**src/rtl/ifu_fetch_ctrl.sv**
```systemverilog
// rtl/ifu_fetch_ctrl.sv - instruction-fetch controller: PC ownership, prioritised redirects,
// AdEL check and a single-outstanding req/gnt/rvalid instruction-memory handshake.
module ifu_fetch_ctrl #(
  parameter int              XLEN       = 32,
  parameter logic [XLEN-1:0] RESET_PC   = 32'h0000_3000,
  parameter logic [XLEN-1:0] EXC_VECTOR = 32'h0000_4180,
  parameter logic [XLEN-1:0] IM_BASE    = 32'h0000_3000,
  parameter logic [XLEN-1:0] IM_LIMIT   = 32'h0000_6FFF,
  parameter int              PC_STEP    = 4
) (
  input  logic            clk,
  input  logic            reset,
  input  logic            stall,
  input  logic            redirect_valid,
  input  logic [XLEN-1:0] redirect_pc,
  input  logic            exc_enter,
  input  logic            eret,
  input  logic [XLEN-1:0] epc,
  output logic            im_req,
  output logic [XLEN-1:0] im_addr,
  input  logic            im_gnt,
  input  logic            im_rvalid,
  input  logic [31:0]     im_rdata,
  output logic            if_valid,
  output logic [31:0]     if_instr,
  output logic [XLEN-1:0] if_pc,
  output logic [XLEN-1:0] if_pc8,
  output logic            if_exc,
  output logic [4:0]      if_exc_code
);

  typedef enum logic [1:0] {S_REQ, S_WAIT, S_KILL, S_HOLD} state_t;

  state_t          state, state_n;
  logic [XLEN-1:0] pc, pc_n, target;
  logic            redirect, bad, gnt_acc;
  logic            load_fetch, load_exc, clr_valid;

  always_comb begin
    target = redirect_pc;
    if (exc_enter)  target = EXC_VECTOR;
    else if (eret)  target = epc;
  end

  assign redirect = exc_enter | eret | redirect_valid;
  assign bad      = (pc[1:0] != 2'b00) | (pc < IM_BASE) | (pc > IM_LIMIT);
  assign im_req   = (state == S_REQ) & ~bad;
  assign im_addr  = pc;
  // A grant only counts while a request is actually being driven.
  assign gnt_acc  = im_req & im_gnt;

  always_comb begin
    state_n    = state;
    pc_n       = pc;
    load_fetch = 1'b0;
    load_exc   = 1'b0;
    clr_valid  = 1'b0;
    case (state)
      S_REQ: begin
        if (redirect) begin
          pc_n      = target;
          clr_valid = 1'b1;
          state_n   = gnt_acc ? S_KILL : S_REQ;
        end else if (bad) begin
          load_exc = 1'b1;
          state_n  = S_HOLD;
        end else if (gnt_acc) begin
          state_n = S_WAIT;
        end
      end
      S_WAIT: begin
        if (redirect) begin
          pc_n      = target;
          clr_valid = 1'b1;
          state_n   = im_rvalid ? S_REQ : S_KILL;
        end else if (im_rvalid) begin
          load_fetch = 1'b1;
          state_n    = S_HOLD;
        end
      end
      S_KILL: begin
        if (redirect) pc_n = target;
        if (im_rvalid) state_n = S_REQ;
      end
      S_HOLD: begin
        if (redirect) begin
          pc_n      = target;
          clr_valid = 1'b1;
          state_n   = S_REQ;
        end else if (!stall) begin
          pc_n      = pc + XLEN'(PC_STEP);
          clr_valid = 1'b1;
          state_n   = S_REQ;
        end
      end
      default: state_n = S_REQ;
    endcase
  end

  always_ff @(posedge clk) begin
    if (reset) begin
      state       <= S_REQ;
      pc          <= RESET_PC;
      if_valid    <= 1'b0;
      if_instr    <= 32'd0;
      if_pc       <= RESET_PC;
      if_pc8      <= RESET_PC + XLEN'(8);
      if_exc      <= 1'b0;
      if_exc_code <= 5'd0;
    end else begin
      state <= state_n;
      pc    <= pc_n;
      if (clr_valid) if_valid <= 1'b0;
      if (load_fetch || load_exc) begin
        if_valid    <= 1'b1;
        if_instr    <= load_fetch ? im_rdata : 32'd0;
        if_pc       <= pc;
        if_pc8      <= pc + XLEN'(8);
        if_exc      <= load_exc;
        if_exc_code <= load_exc ? 5'd4 : 5'd0;
      end
    end
  end

endmodule

```
**config.mk**
```make
export PLATFORM = ihp-sg13g2
export DESIGN_NAME = ifu_fetch_ctrl
export DESIGN_NICKNAME = d
export VERILOG_FILES = /design/src/rtl/ifu_fetch_ctrl.sv
export SDC_FILE = /design/constraint.sdc
export NUM_CORES = 1
export LEC_CHECK = 0
export ABC_AREA = 1
export BUFFER_PORTS_ARGS = -buffer_cell sg13g2_buf_4
export CORE_MARGIN = 25
export CORE_UTILIZATION = 36
export CTS_CLUSTER_SIZE = 8
export DETAILED_ROUTE_END_ITERATION = 10
export HOLD_SLACK_MARGIN = 0.12
export SYNTH_ARGS = -nofsm -noshare
export SYNTH_HDL_FRONTEND = slang
export SYNTH_SLANG_ARGS = --single-unit
```
**constraint.sdc**
```tcl
create_clock -name clk -period 1.7 [get_ports clk]
set_input_delay 0.085 -clock clk [delete_from_list [all_inputs] [get_ports clk]]
set_output_delay 0.085 -clock clk [all_outputs]
set_load 0.05 [all_outputs]
```
# --- After elaboration in Yosys (flattened, before gate mapping) ---
# Index checks and enable logic that the tools add are counted.
totals:
  wordCells: 66
  regBits: 137
  output_inout_bits: 136
classes:
  bitwise: 7
  eq_ne: 8
  n_mux: 31
  addsub: 2
  n_lt_le_gt_ge: 2
  reduce_logical: 8
op_table:
  columns: ["operator", "n"]
  rows:
  - ["$mux 32", 6]
  - ["$pmux 32 s2", 1]
  - ["$add 32x3->32 const B", 1]
  - ["$add 32x4->32 const B", 1]
  - ["$gt 32x15->1 const B", 1]
  - ["$lt 32x14->1 const B", 1]
  - ["$mux 2", 10]
  - ["$mux 1", 11]
  - ["$pmux 2 s4", 1]
  - ["$ne 3x3->1 const B", 2]
  - ["$eq 2x2->1 const B", 2]
  - ["$ne 4x4->1 const B", 1]
  - ["$or 1x1->1", 4]
  - ["$reduce_and 4->1", 1]
  - ["$reduce_bool 2->1", 2]
  - ["$mux 3", 1]
  - ["$reduce_or 3->1", 1]
  - ["$and 1x1->1", 2]
  - ["$eq 2x1->1 const B", 1]
  - ["$logic_not 2->1", 1]
  - ["$ne 2x1->1 const B", 1]
  - ["$ne 2x2->1 const B", 1]
  - ["$pmux 1 s2", 1]
  - ["$reduce_and 2->1", 1]
  - ["3 further kinds", 3]

# --- Depth between registers and ports, before layout ---
# Gate-level depths: netlist of run 1.
logic_depth:
  word_depth: 10
  depth_mapped: 13

# --- Worst setup path after synthesis of run 1 ---
# OpenSTA, ideal clock, no wires.
synth_path:
  kind: "register -> register"
  start: "register pc[27], in the netlist im_addr[27]"
  end: "register state[1]"
  required_ns: 1.580
  arrival_ns: 1.715
  stages_incl_launch_ff: 11
  synth_period_minus_slack_ns: 1.835
  setup_time_ns: 0.120
  setup_slack_ns: -0.135
  path_cell_list: "dfrbpq_1 buf_4 inv_1 nand4_1 nor2_1 nand3_1 nor4_1 nand2_1 nand2_1 nor2_1 nor2_1"
synth_between:
  elab_chain_len: 9
  elab_cells_between_ends: 13
  classes_between: "2 x order compare; 1 x eq/ne; 4 x mux; 5 x bitwise; 1 x reduce/logical"
synth_rtl:
  columns: ["element", "line", "text"]
  rows:
  - ["start, declared", "35", "logic [XLEN-1:0] pc, pc_n, target;"]
  - ["start signal, assigned", "112", "pc <= pc_n;"]
  - ["$lt 32x14->1", "46", "assign bad = (pc[1:0] != 2'b00) | (pc < IM_BASE) | (pc > IM_LIMIT);"]
  - ["$or 1x1->1", "46", null]
  - ["$or 1x1->1 (*)", "46", null]
  - ["$not 1->1 (*)", "47", "assign im_req = (state == S_REQ) & ~bad;"]
  - ["$and 1x1->1 (*)", "47", null]
  - ["via im_req", "19", "output logic im_req,"]
  - ["$and 1x1->1 (*)", "50", "assign gnt_acc = im_req & im_gnt;"]
  - ["$mux 2", "63", "state_n = gnt_acc ? S_KILL : S_REQ;"]
  - ["$mux 2", "60", "if (redirect) begin"]
  - ["$pmux 2 s4", "58", "case (state)"]
  - ["end signal, assigned", "111", "state <= state_n;"]
  - ["end, declared", "34", "state_t state, state_n;"]
# Mark *: on every way through the listed nets, which the timed path passes. The rest lies on a longest branch.
# A chain may end at the register's enable or synchronous reset.

# --- Final worst setup path of run 1 ---
layout_path:
  start: "register pc[26], in the netlist im_addr[26]"
  end: "output im_req"
layout_between:
  elab_chain_len: 5
  elab_cells_between_ends: 6
  classes_between: "2 x order compare; 4 x bitwise"
layout_rtl:
  columns: ["element", "line"]
  rows:
  - ["$lt 32x14->1", "46"]
  - ["$or 1x1->1", "46"]
  - ["$or 1x1->1 (*)", "46"]
  - ["$not 1->1 (*)", "47"]
  - ["$and 1x1->1 (*)", "47"]
  - ["end, declared", "19"]
# Every way passes the cells marked *; elsewhere a longest branch is shown, timed or not.

==> flow_metrics.py, run 1 <==
metrics = {
    "floorplan": {
        "die_w_um": 239,
        "core-area_mm2": 0.0349,
        "num_io_pins": 240,
        "rows": 49,
        "die_h_um": 239,
        "n_tap_cell": 0,
        "start_util_pct": 36.8,
        "dieArea_mm2": 0.0570,
    },
    "sta": {
        "finalSetupViolations": 0,
        "finalCritPeriodShare_pct": 95.5,
        "hold_violations": 0,
        "clock_skew_ns": 0.0161,
        "min_period_ns": 1.62,
        "max_freq_mhz": 616,
        "worstMarginPinSlew_ns": 0.309,
        "fanout_violations": 1,
        "slew_headroom_pct": 87.7,
        "rsz0062_at_grt": "true",
        "maxSlewViolCount": 0,
        "fin_tns_setup_ns": 0,
    },
    "placement": {
        "dp_hpwl_mm": 32.2,
        "post-place-cells": 1267,
        "place_area_mm2": 0.0173,
        "gp_routability_congestion": 0.576,
        "place.port_buffers": 235,
    },
    "worst_setup_path": {
        "worstPathRequired_ns": 1.62,
        "r2r_cells": 8,
        "crit_chain": "inv_2 > nand4_1 > nor2_1 > nand3_1 > buf_1 > nor4_2 > buf_8",
        "max_stage_delay_ns": 0.20,
        "crit_type": "flip-flop to output port",
        "timing.rr.start": "state[1]",
        "path_max_fanout": 3,
        "reg2reg_slack_ns": 0.11,
        "startpoint_type": "flip-flop",
        "worstPathArrival_ns": 1.54,
        "crit_path_end_kind": "output port",
        "cp_slowest_cell": "nor4_2",
        "r2r-end": "im_addr[14]",
    },
    "clocking": {
        "cts_buffers": 49,
        "cts_tree": "done",
        "clk_pin_slew_ns": 0.02,
        "root_buffer": "buf_8",
        "htreeDepth": 5,
        "cts.sinks": 129,
        "clock_latency_ns": 0.38,
        "cts_max_path_buffers": 3,
    },
    "detailed_routing": {
        "vias_per_cell": 5.45,
        "num_vias": 7702,
        "drc": 0,
        "metal2Wirelength_mm": 20.4,
        "drtIter0Drc": 449,
        "first_pass_iters": 5,
        "wl_metal3_mm": 18.6,
        "drt-total-wl_mm": 40.4,
        "final_antenna_net_count": 0,
        "dr_wl_metal4_mm": 1.38,
        "wl_per_cell_um": 28.6,
    },
    "final_layout": {
        "drive_above_1_share_pct": 24.6,
        "syn_to_final_growth_pct": 58.8,
        "layout_common_cells": "buf_4 (239), tiehi (129), dfrbpq_1 (128)",
        "finalNonFillerCells": 1413,
        "fin_util_pct": 58.5,
        "final_area_mm2": 0.0204,
        "num_antenna_cells": 0,
        "final_common_cell": "buf_4",
        "num-nets-final": 1518,
    },
    "global_route": {
        "grt_use_total_pct": 9.30,
        "gr-total-overflow": 0,
        "grt_pass1_wl_mm": 59.9,
        "grt_pass1_vias": 7987,
        "grt_max_degree": 17,
        "grt_antenna_before_repair": 0,
    },
    "outcome": {
        "run_status": "finished with violations",
        "violations": "fanout limit",
    },
    "logic_synthesis": {
        "synthSimpleGateAreaFrac_pct": 19.5,
        "yosysSeqAreaShare_pct": 49.2,
        "synth_area_leaders": "dfrbpq_1 (49%), a21oi_1 (8.0%), o21ai_1 (7.1%), nand2_1 (6.6%), nor2_1 (4.3%)",
        "syn_avg_cell_area_um2": 15.0,
        "synth-main-ff-cell": "dfrbpq_1",
        "yosysTopAreaCell": "dfrbpq_1",
        "synth.mux.area_fraction_pct": 0.566,
        "synth_comb_area_leader": "simple AND/OR/NAND/NOR gates",
        "ys_ff_latch": 129,
        "yosysUniqueCellTypes": 35,
        "ys_warn_count": 1,
        "synth_xor_area_share_pct": 2.04,
        "syn_inst": 855,
        "synthesis.area_mm2": 0.0128,
        "synth.top_cell.area_share_pct": 49.2,
        "synth_compound_area_share_pct": 19.4,
    },
    "power_and_ir_drop": {
        "p_leak_nw": 1080,
        "clkPwrFrac_pct": 41.8,
        "ir_drop_uv": 11700,
        "p_comb_share_pct": 12.2,
        "switching_share_pct": 19.7,
        "powerDensity_mw_per_mm2": 462,
        "power_mw": 9.41,
        "p_sw_mw": 1.85,
        "p_seq_share_pct": 46.0,
        "p_int_mw": 7.56,
    },
    "job": {
        "cap_violations": 0,
    },
    "worst_hold_path": {
        "worst_hold_path_type": "input port to flip-flop",
        "holdPathEnd": "im_addr[19]",
        "worstHoldPathCells": 5,
        "min_from": "redirect_pc[19]",
    },
}
per-stage QoR:
step	setup slack, ns	hold WS [ns]
after floorplan	0.195	0.213
after global placement	0.0695	0.267
after detailed placement	0.0253	0.263
after CTS	0.00685	0.127
after global routing	-0.0605	0.148
final	0.0765	0.133
cells by family after synthesis:
family / count (synthesis)
other cells: 2
compound gates: 262
simple gates: 303
xor+xnor: 18
flops: 129
buf+inv: 137
mux: 4
worst max path at each step:
stage	from	endpoint	slack, ns	depth (start not counted)
after CTS	im_addr[26]	if_instr[15]	0.007	11
after global routing	im_addr[26]	im_req	-0.06	7
after detailed placement	im_addr[26]	if_instr[15]	0.03	11
after floorplan	im_addr[27]	state[1]	0.19	10
after global placement	im_addr[1]	if_instr[15]	0.07	9
final	im_addr[26]	im_req	0.08	7
cell type report:
cell class / instances / area (um^2)
Timing Repair Buffer: 441 / 5800
Clock inverter: 1 / 5.44
Sequential cell: 129 / 6320
Fill cell: 1854 / 14500
Clock buffer: 49 / 1500
Multi-Input combinational cell: 587 / 5350
Inverter: 73 / 434
Tie cell: 133 / 965
layer usage:
layer / share of wire [%] / global-route usage, % / vias up
Metal5: 0 / 0 / -
Metal1: - / - / 3964
Metal3: 46 / 15.4 / 189
Metal2: 51 / 22.3 / 3549
Metal4: 3.4 / 0.233 / 0
flip-flops by register name (all words and copies together), names as in the netlist:
register / count
if_pc: 32
state: 2
if_pc8: 29
if_instr: 32
im_addr: 32
if_exc_code: 1
if_valid: 1
timing repair:
| item | in CTS | in global routing |
|---|---|---|
| endpoints found under the hold margin | 73 | 0 |
| resized for setup | 0 | 16 |
| setup endpoints to repair | 0 | 83 |
| hold buffers | 89 | 0 |
| setup buffers | 0 | 7 |
worst max-delay path, delay by kind of cell (launching register included):
family        cells  cell delay [ns]
buf+inv           3             0.30
simple gates      4             0.68
flops             1             0.18
synth_stat cells, types with 13 or more instances:
cell / instances
a21oi_1: 113
nand3_1: 30
buf_1: 34
dfrbpq_1: 129
xnor2_1: 17
o21ai_1: 101
a22oi_1: 40
nand2b_1: 20
nor2_1: 76
nand2_1: 117
inv_1: 64
buf_8: 13
power by group through the flow:
stage | sequential [mW] | combinational (mW) | clock [mW]
detailed placement | 4.35 | 0.993 | 0
global placement | 4.35 | 0.989 | 0
CTS | 4.32 | 1.14 | 3.97
finish | 4.33 | 1.15 | 3.94
global route | 4.34 | 1.24 | 4.13
floorplan | 4.55 | 0.364 | 0
(Power assumes the default switching activity.)
==> run 2, diff against run 1 <==
Settings changed: ABC_AREA 1 to 0.
==> flow_metrics.py, run 2 <==
metrics = {
    "logic_synthesis": {
        "synth_area_leaders": "dfrbpq_1 (44%), a21oi_1 (7.3%), o21ai_1 (6.0%), nand2_1 (3.7%), nand3_1 (3.6%)",
        "syn_avg_cell_area_um2": 15.3,
        "synth.most_common_cell": "dfrbpq_1",
        "ys_top_cells_by_count": "dfrbpq_1 (129), a21oi_1 (114), o21ai_1 (95), nand2_1 (72), nand3_1 (57)",
        "ys_warn_count": 1,
        "ys_ff_latch": 129,
        "syn_inst": 930,
        "yosysTopAreaCell": "dfrbpq_1",
        "synthesis.area_mm2": 0.0143,
        "synth.top_cell.area_share_pct": 44.3,
        "yosysUniqueCellTypes": 37,
        "synth-main-ff-cell": "dfrbpq_1",
        "yosysSeqAreaShare_pct": 44.3,
    },
    "power_and_ir_drop": {
        "powerDensity_mw_per_mm2": 433,
        "p_leak_nw": 1270,
        "ir_drop_uv": 7530,
    },
    "global_route": {
        "grt_pass1_vias": 8933,
        "grt_max_degree": 17,
        "grt_pass1_wl_mm": 66.3,
        "grt_use_total_pct": 9.51,
        "grt_antenna_before_repair": 0,
        "gr-total-overflow": 0,
    },
    "placement": {
        "place.port_buffers": 235,
        "dp_hpwl_mm": 36.9,
        "post-place-cells": 1338,
        "gp_routability_congestion": 0.548,
    },
    "sta": {
        "finalCritPeriodShare_pct": 97.5,
        "max_freq_mhz": 603,
        "min_period_ns": 1.66,
        "clock_skew_ns": 0.0136,
        "rsz0062_at_grt": "false",
        "fin_tns_setup_ns": 0,
        "worstMarginPinSlew_ns": 0.424,
        "finalSetupViolations": 0,
        "maxSlewViolCount": 0,
        "fanout_violations": 1,
        "hold_violations": 0,
        "slew_headroom_pct": 83.1,
    },
    "worst_setup_path": {
        "timing.rr.start": "im_addr[15]",
        "cp-endpoint": "im_addr[19]",
        "r2r_cells": 6,
        "worstPathArrival_ns": 1.83,
        "cp-startpoint": "im_addr[15]",
        "crit_path_end_kind": "flip-flop",
        "startpoint_type": "flip-flop",
        "path_max_fanout": 6,
        "worstPathRequired_ns": 1.87,
        "r2r-end": "im_addr[19]",
        "crit_type": "flip-flop to flip-flop",
        "reg2reg_slack_ns": 0.04,
    },
    "detailed_routing": {
        "dr_wl_metal4_mm": 1.84,
        "drt-total-wl_mm": 45.6,
        "final_antenna_net_count": 0,
        "num_vias": 8571,
        "drtIter0Drc": 583,
        "wl_metal3_mm": 21.2,
        "drc": 0,
        "first_pass_iters": 5,
        "wl_per_cell_um": 31.1,
        "vias_per_cell": 5.85,
        "metal2Wirelength_mm": 22.6,
    },
    "final_layout": {
        "finalNonFillerCells": 1466,
        "num-nets-final": 1571,
        "syn_to_final_growth_pct": 50.3,
        "drive_above_1_share_pct": 22.9,
        "num_antenna_cells": 0,
        "layout_common_cells": "buf_4 (237), buf_1 (140), tiehi (129)",
        "final_common_cell": "buf_4",
    },
    "floorplan": {
        "die_w_um": 249,
        "core-area_mm2": 0.0390,
        "dieArea_mm2": 0.0620,
        "die_h_um": 249,
        "start_util_pct": 36.6,
        "rows": 52,
        "n_tap_cell": 0,
        "num_io_pins": 240,
    },
    "outcome": {
        "run_status": "finished with violations",
        "violations": "fanout limit",
    },
    "clocking": {
        "clk_pin_slew_ns": 0.02,
        "cts_max_path_buffers": 3,
        "cts.sinks": 129,
        "cts_buffers": 49,
        "root_buffer": "buf_8",
        "cts_tree": "done",
        "clock_latency_ns": 0.37,
        "htreeDepth": 5,
    },
    "job": {
        "cap_violations": 0,
    },
    "worst_hold_path": {
        "worst_hold_path_type": "input port to flip-flop",
    },
}
run 2: logic make-up (layout without fill, tap and decap cells):
kind of cell | after synthesis | after routing | synth area share [%]
DFF | 129 | 129 | 44.3
muxes | 21 | 21 | 2.67
xor gates and xnor gates | 18 | 18 | 1.83
buffers and inverters | 155 | 560 | 10.3
other | 2 | 133 | 0.102
AOI/OAI and AO/OA | 260 | 260 | 17.8
and+or+nand+nor | 345 | 345 | 22.9
run 2: cell type report:
type	count	area, um^2
Clock buffer	49	1500
Clock inverter	1	5.44
Fill cell	2156	17500
Inverter	30	163
Multi-Input combinational cell	644	6480
Sequential cell	129	6330
Tie cell	133	965
Timing Repair Buffer	480	5980
run 2: worst max-delay path, cell delays in order, from the launching register on:
cell and delay (ns):
dfrbpq_1 0.22, buf_1 0.16, nand3_1 0.21, nor4_2 0.22, nand3_1 0.23, xor2_1 0.15, a221oi_1 0.27
run 2: how the worst min path moves through the flow:
stage	cells past startpoint	to	slack (ns)	startpoint
after global placement	3	if_instr[17]	0.26	im_rdata[17]
after global routing	4	im_addr[22]	0.14	epc[22]
final	5	state[0]	0.14	redirect_valid
after CTS	6	im_addr[28]	0.12	redirect_valid
after floorplan	2	im_addr[0]	0.19	epc[0]
after detailed placement	3	if_instr[15]	0.26	im_rdata[15]
run 2: stage by stage:
| stage | power (mW) | area (um^2) | setup WS [ns] | utilization (%) | hold WS, ns |
|---|---|---|---|---|---|
| 2_1_floorplan | 4.84 | 15200 | 0.0945 | - | 0.193 |
| 3_3_place_gp | 5.22 | 18600 | 0.0157 | 47.6 | 0.261 |
| 3_5_place_dp | 5.23 | 18600 | -0.0104 | 47.7 | 0.262 |
| 4_1_cts | 9.28 | 21300 | 0.0124 | 54.8 | 0.124 |
| 5_1_grt | 9.52 | 21400 | 0.000107 | 55.0 | 0.139 |
| 6_report | 9.26 | 21400 | 0.0420 | 55.0 | 0.139 |
run 2: per-layer routing:
| layer | up-vias | GRT usage, % | part of all wire, % |
|---|---|---|---|
| Metal5 | - | 0 | 0.14 |
| Metal4 | 11 | 0.259 | 4.0 |
| Metal3 | 290 | 16.0 | 46 |
| Metal2 | 3927 | 22.4 | 49 |
| Metal1 | 4343 | - | - |
run 2: power breakdown:
| group | switching (mW) | total [mW] | internal [mW] |
|---|---|---|---|
| Combinational | 0.601 | 1.08 | 0.475 |
| Sequential | 0.0529 | 4.26 | 4.21 |
| Clock | 1.14 | 3.92 | 2.79 |
| Total | 1.79 | 9.26 | 7.47 |
run 2: repair_timing:
item | CTS | global route
endpoints found under the setup margin | 7 | 49
pin swaps | 2 | 5
hold endpoints to repair | 68 | 0
hold buffers | 75 | 0
gates resized for setup | 2 | 20
setup buffers | 2 | 1
==> run 3, diff against run 2 <==
Settings changed: CORE_UTILIZATION 36 to 45, PLACE_DENSITY from default to 0.79.
==> flow_metrics.py, run 3 (synthesized netlist as in run 2, its figures left out) <==
metrics = {
    "worst_setup_path": {
        "worstPathArrival_ns": 1.53,
        "crit_type": "flip-flop to output port",
        "startpoint_type": "flip-flop",
        "worstPathRequired_ns": 1.62,
        "crit_path_end_kind": "output port",
        "path_max_fanout": 6,
    },
    "power_and_ir_drop": {
        "p_sw_mw": 1.84,
        "p_seq_share_pct": 45.8,
        "p_int_mw": 7.49,
        "powerDensity_mw_per_mm2": 433,
        "ir_drop_uv": 5370,
        "clkPwrFrac_pct": 42.5,
        "switching_share_pct": 19.7,
        "p_comb_share_pct": 11.7,
        "p_leak_nw": 766,
    },
    "final_layout": {
        "final_common_cell": "buf_4",
        "final_area_mm2": 0.0216,
        "num_antenna_cells": 0,
        "syn_to_final_growth_pct": 51.3,
        "drive_above_1_share_pct": 22.6,
        "num-nets-final": 1573,
        "layout_common_cells": "buf_4 (240), buf_1 (137), tiehi (129)",
    },
    "sta": {
        "hold_violations": 0,
        "finalSetupViolations": 0,
        "clock_skew_ns": 0.00705,
        "slew_headroom_pct": 83.5,
        "max_freq_mhz": 620,
        "finalCritPeriodShare_pct": 94.8,
        "fanout_violations": 1,
        "maxSlewViolCount": 0,
        "min_period_ns": 1.61,
        "worstMarginPinSlew_ns": 0.413,
        "whs_ns": 0.130,
    },
    "floorplan": {
        "die_w_um": 228,
        "die_h_um": 228,
        "n_tap_cell": 0,
        "num_io_pins": 240,
        "core-area_mm2": 0.0308,
        "dieArea_mm2": 0.0520,
        "rows": 46,
        "start_util_pct": 46.3,
    },
    "detailed_routing": {
        "drt-total-wl_mm": 46.9,
        "final_antenna_net_count": 0,
        "drtIter0Drc": 862,
        "num_vias": 9084,
        "vias_per_cell": 6.19,
        "wl_per_cell_um": 31.9,
        "drc": 0,
        "first_pass_iters": 6,
    },
    "clocking": {
        "clock_latency_ns": 0.37,
        "clk_pin_slew_ns": 0.02,
        "cts.sinks": 129,
        "cts_buffers": 49,
        "htreeDepth": 5,
        "cts_tree": "done",
        "root_buffer": "buf_8",
        "cts_max_path_buffers": 3,
    },
    "global_route": {
        "grt_pass1_vias": 9051,
        "gr-total-overflow": 0,
        "grt_antenna_before_repair": 0,
        "grt_use_total_pct": 11.8,
        "grt_pass1_wl_mm": 68.5,
        "grt_max_degree": 17,
    },
    "worst_hold_path": {
        "worst_hold_path_type": "input port to flip-flop",
    },
    "outcome": {
        "run_status": "finished with violations",
        "violations": "fanout limit",
    },
    "placement": {
        "place_area_mm2": 0.0186,
        "gp_routability_congestion": 0.601,
        "dp_hpwl_mm": 35.9,
        "place.port_buffers": 235,
    },
    "job": {
        "cap_violations": 0,
    },
}
## run 3: cell types whose count changed in the layout (fill, tap and decap cells not counted)
cell | before | now
buf_1 | 140 | 137
nor2_1 | 27 | 28
buf_4 | 237 | 240
buf_8 | 36 | 40
nor2_2 | 3 | 2
dlygate4sd3_1 | 75 | 82
buf_2 | 25 | 16
## run 3: per-layer routing
| layer | up-vias | GRT usage [%] | routed length (um) |
|---|---|---|---|
| Metal5 | - | 0.0269 | 153 |
| Metal4 | 23 | 0.686 | 2980 |
| Metal3 | 463 | 19.2 | 21600 |
| Metal2 | 4243 | 28.1 | 22200 |
| Metal1 | 4355 | - | - |
## run 3: critical path, cell delays in order, from the launching register on
cell	delay, ns
dfrbpq_1	0.26
nand2_1	0.12
xor2_1	0.16
or4_1	0.25
buf_1	0.13
nor2_2	0.11
buf_8	0.12
## run 3: what timing repair did
item / CTS / global route
resized for setup: 0 / 15
setup endpoints to repair: 1 / 51
hold endpoints to repair: 68 / 0
pin swaps: 2 / 4
hold buffers: 82 / 0
setup buffers: 3 / 6
cloned: 0 / 0
## run 3: worst paths after layout
kind,endpoint,from,cells after the start,slack [ns]
worst max-delay path,im_req,im_addr[12],6,0.09
worst min-delay path,im_addr[8],redirect_pc[8],5,0.13
worst max register to register,if_instr[21],im_addr[31],8,0.10
worst min register to register,if_pc8[27],if_pc8[27],2,0.29
## run 3: layout make-up
| type | count | area [um^2] |
|---|---|---|
| Clock inverter | 1 | 5.44 |
| Fill cell | 1421 | 9240 |
| Clock buffer | 49 | 1500 |
| Tie cell | 133 | 965 |
| Inverter | 30 | 163 |
| Multi-Input combinational cell | 644 | 6470 |
| Sequential cell | 129 | 6330 |
| Timing Repair Buffer | 482 | 6130 |
## run 3: power groups by stage
stage          combinational, mW  clock (mW)  sequential [mW]
6_report                    1.09        3.96             4.27
2_1_floorplan              0.432           0             4.41
3_3_place_gp               0.913           0             4.30
4_1_cts                     1.06        3.95             4.27
3_5_place_dp               0.926           0             4.30
5_1_grt                     1.16        4.12             4.28
## run 3: metrics by stage
step                      utilization (%)  power (mW)  setup slack, ns  instances  setup TNS (ns)
after floorplan                         -        4.84           0.0945       1061               0
after global placement               60.3        5.21            0.114       1327               0
after detailed placement             60.3        5.22           0.0496       1327               0
after CTS                            69.7        9.28          0.00142       1462               0
after global routing                 70.0        9.56          -0.0146       1468         -0.0146
final                                70.0        9.33           0.0884       1468               0
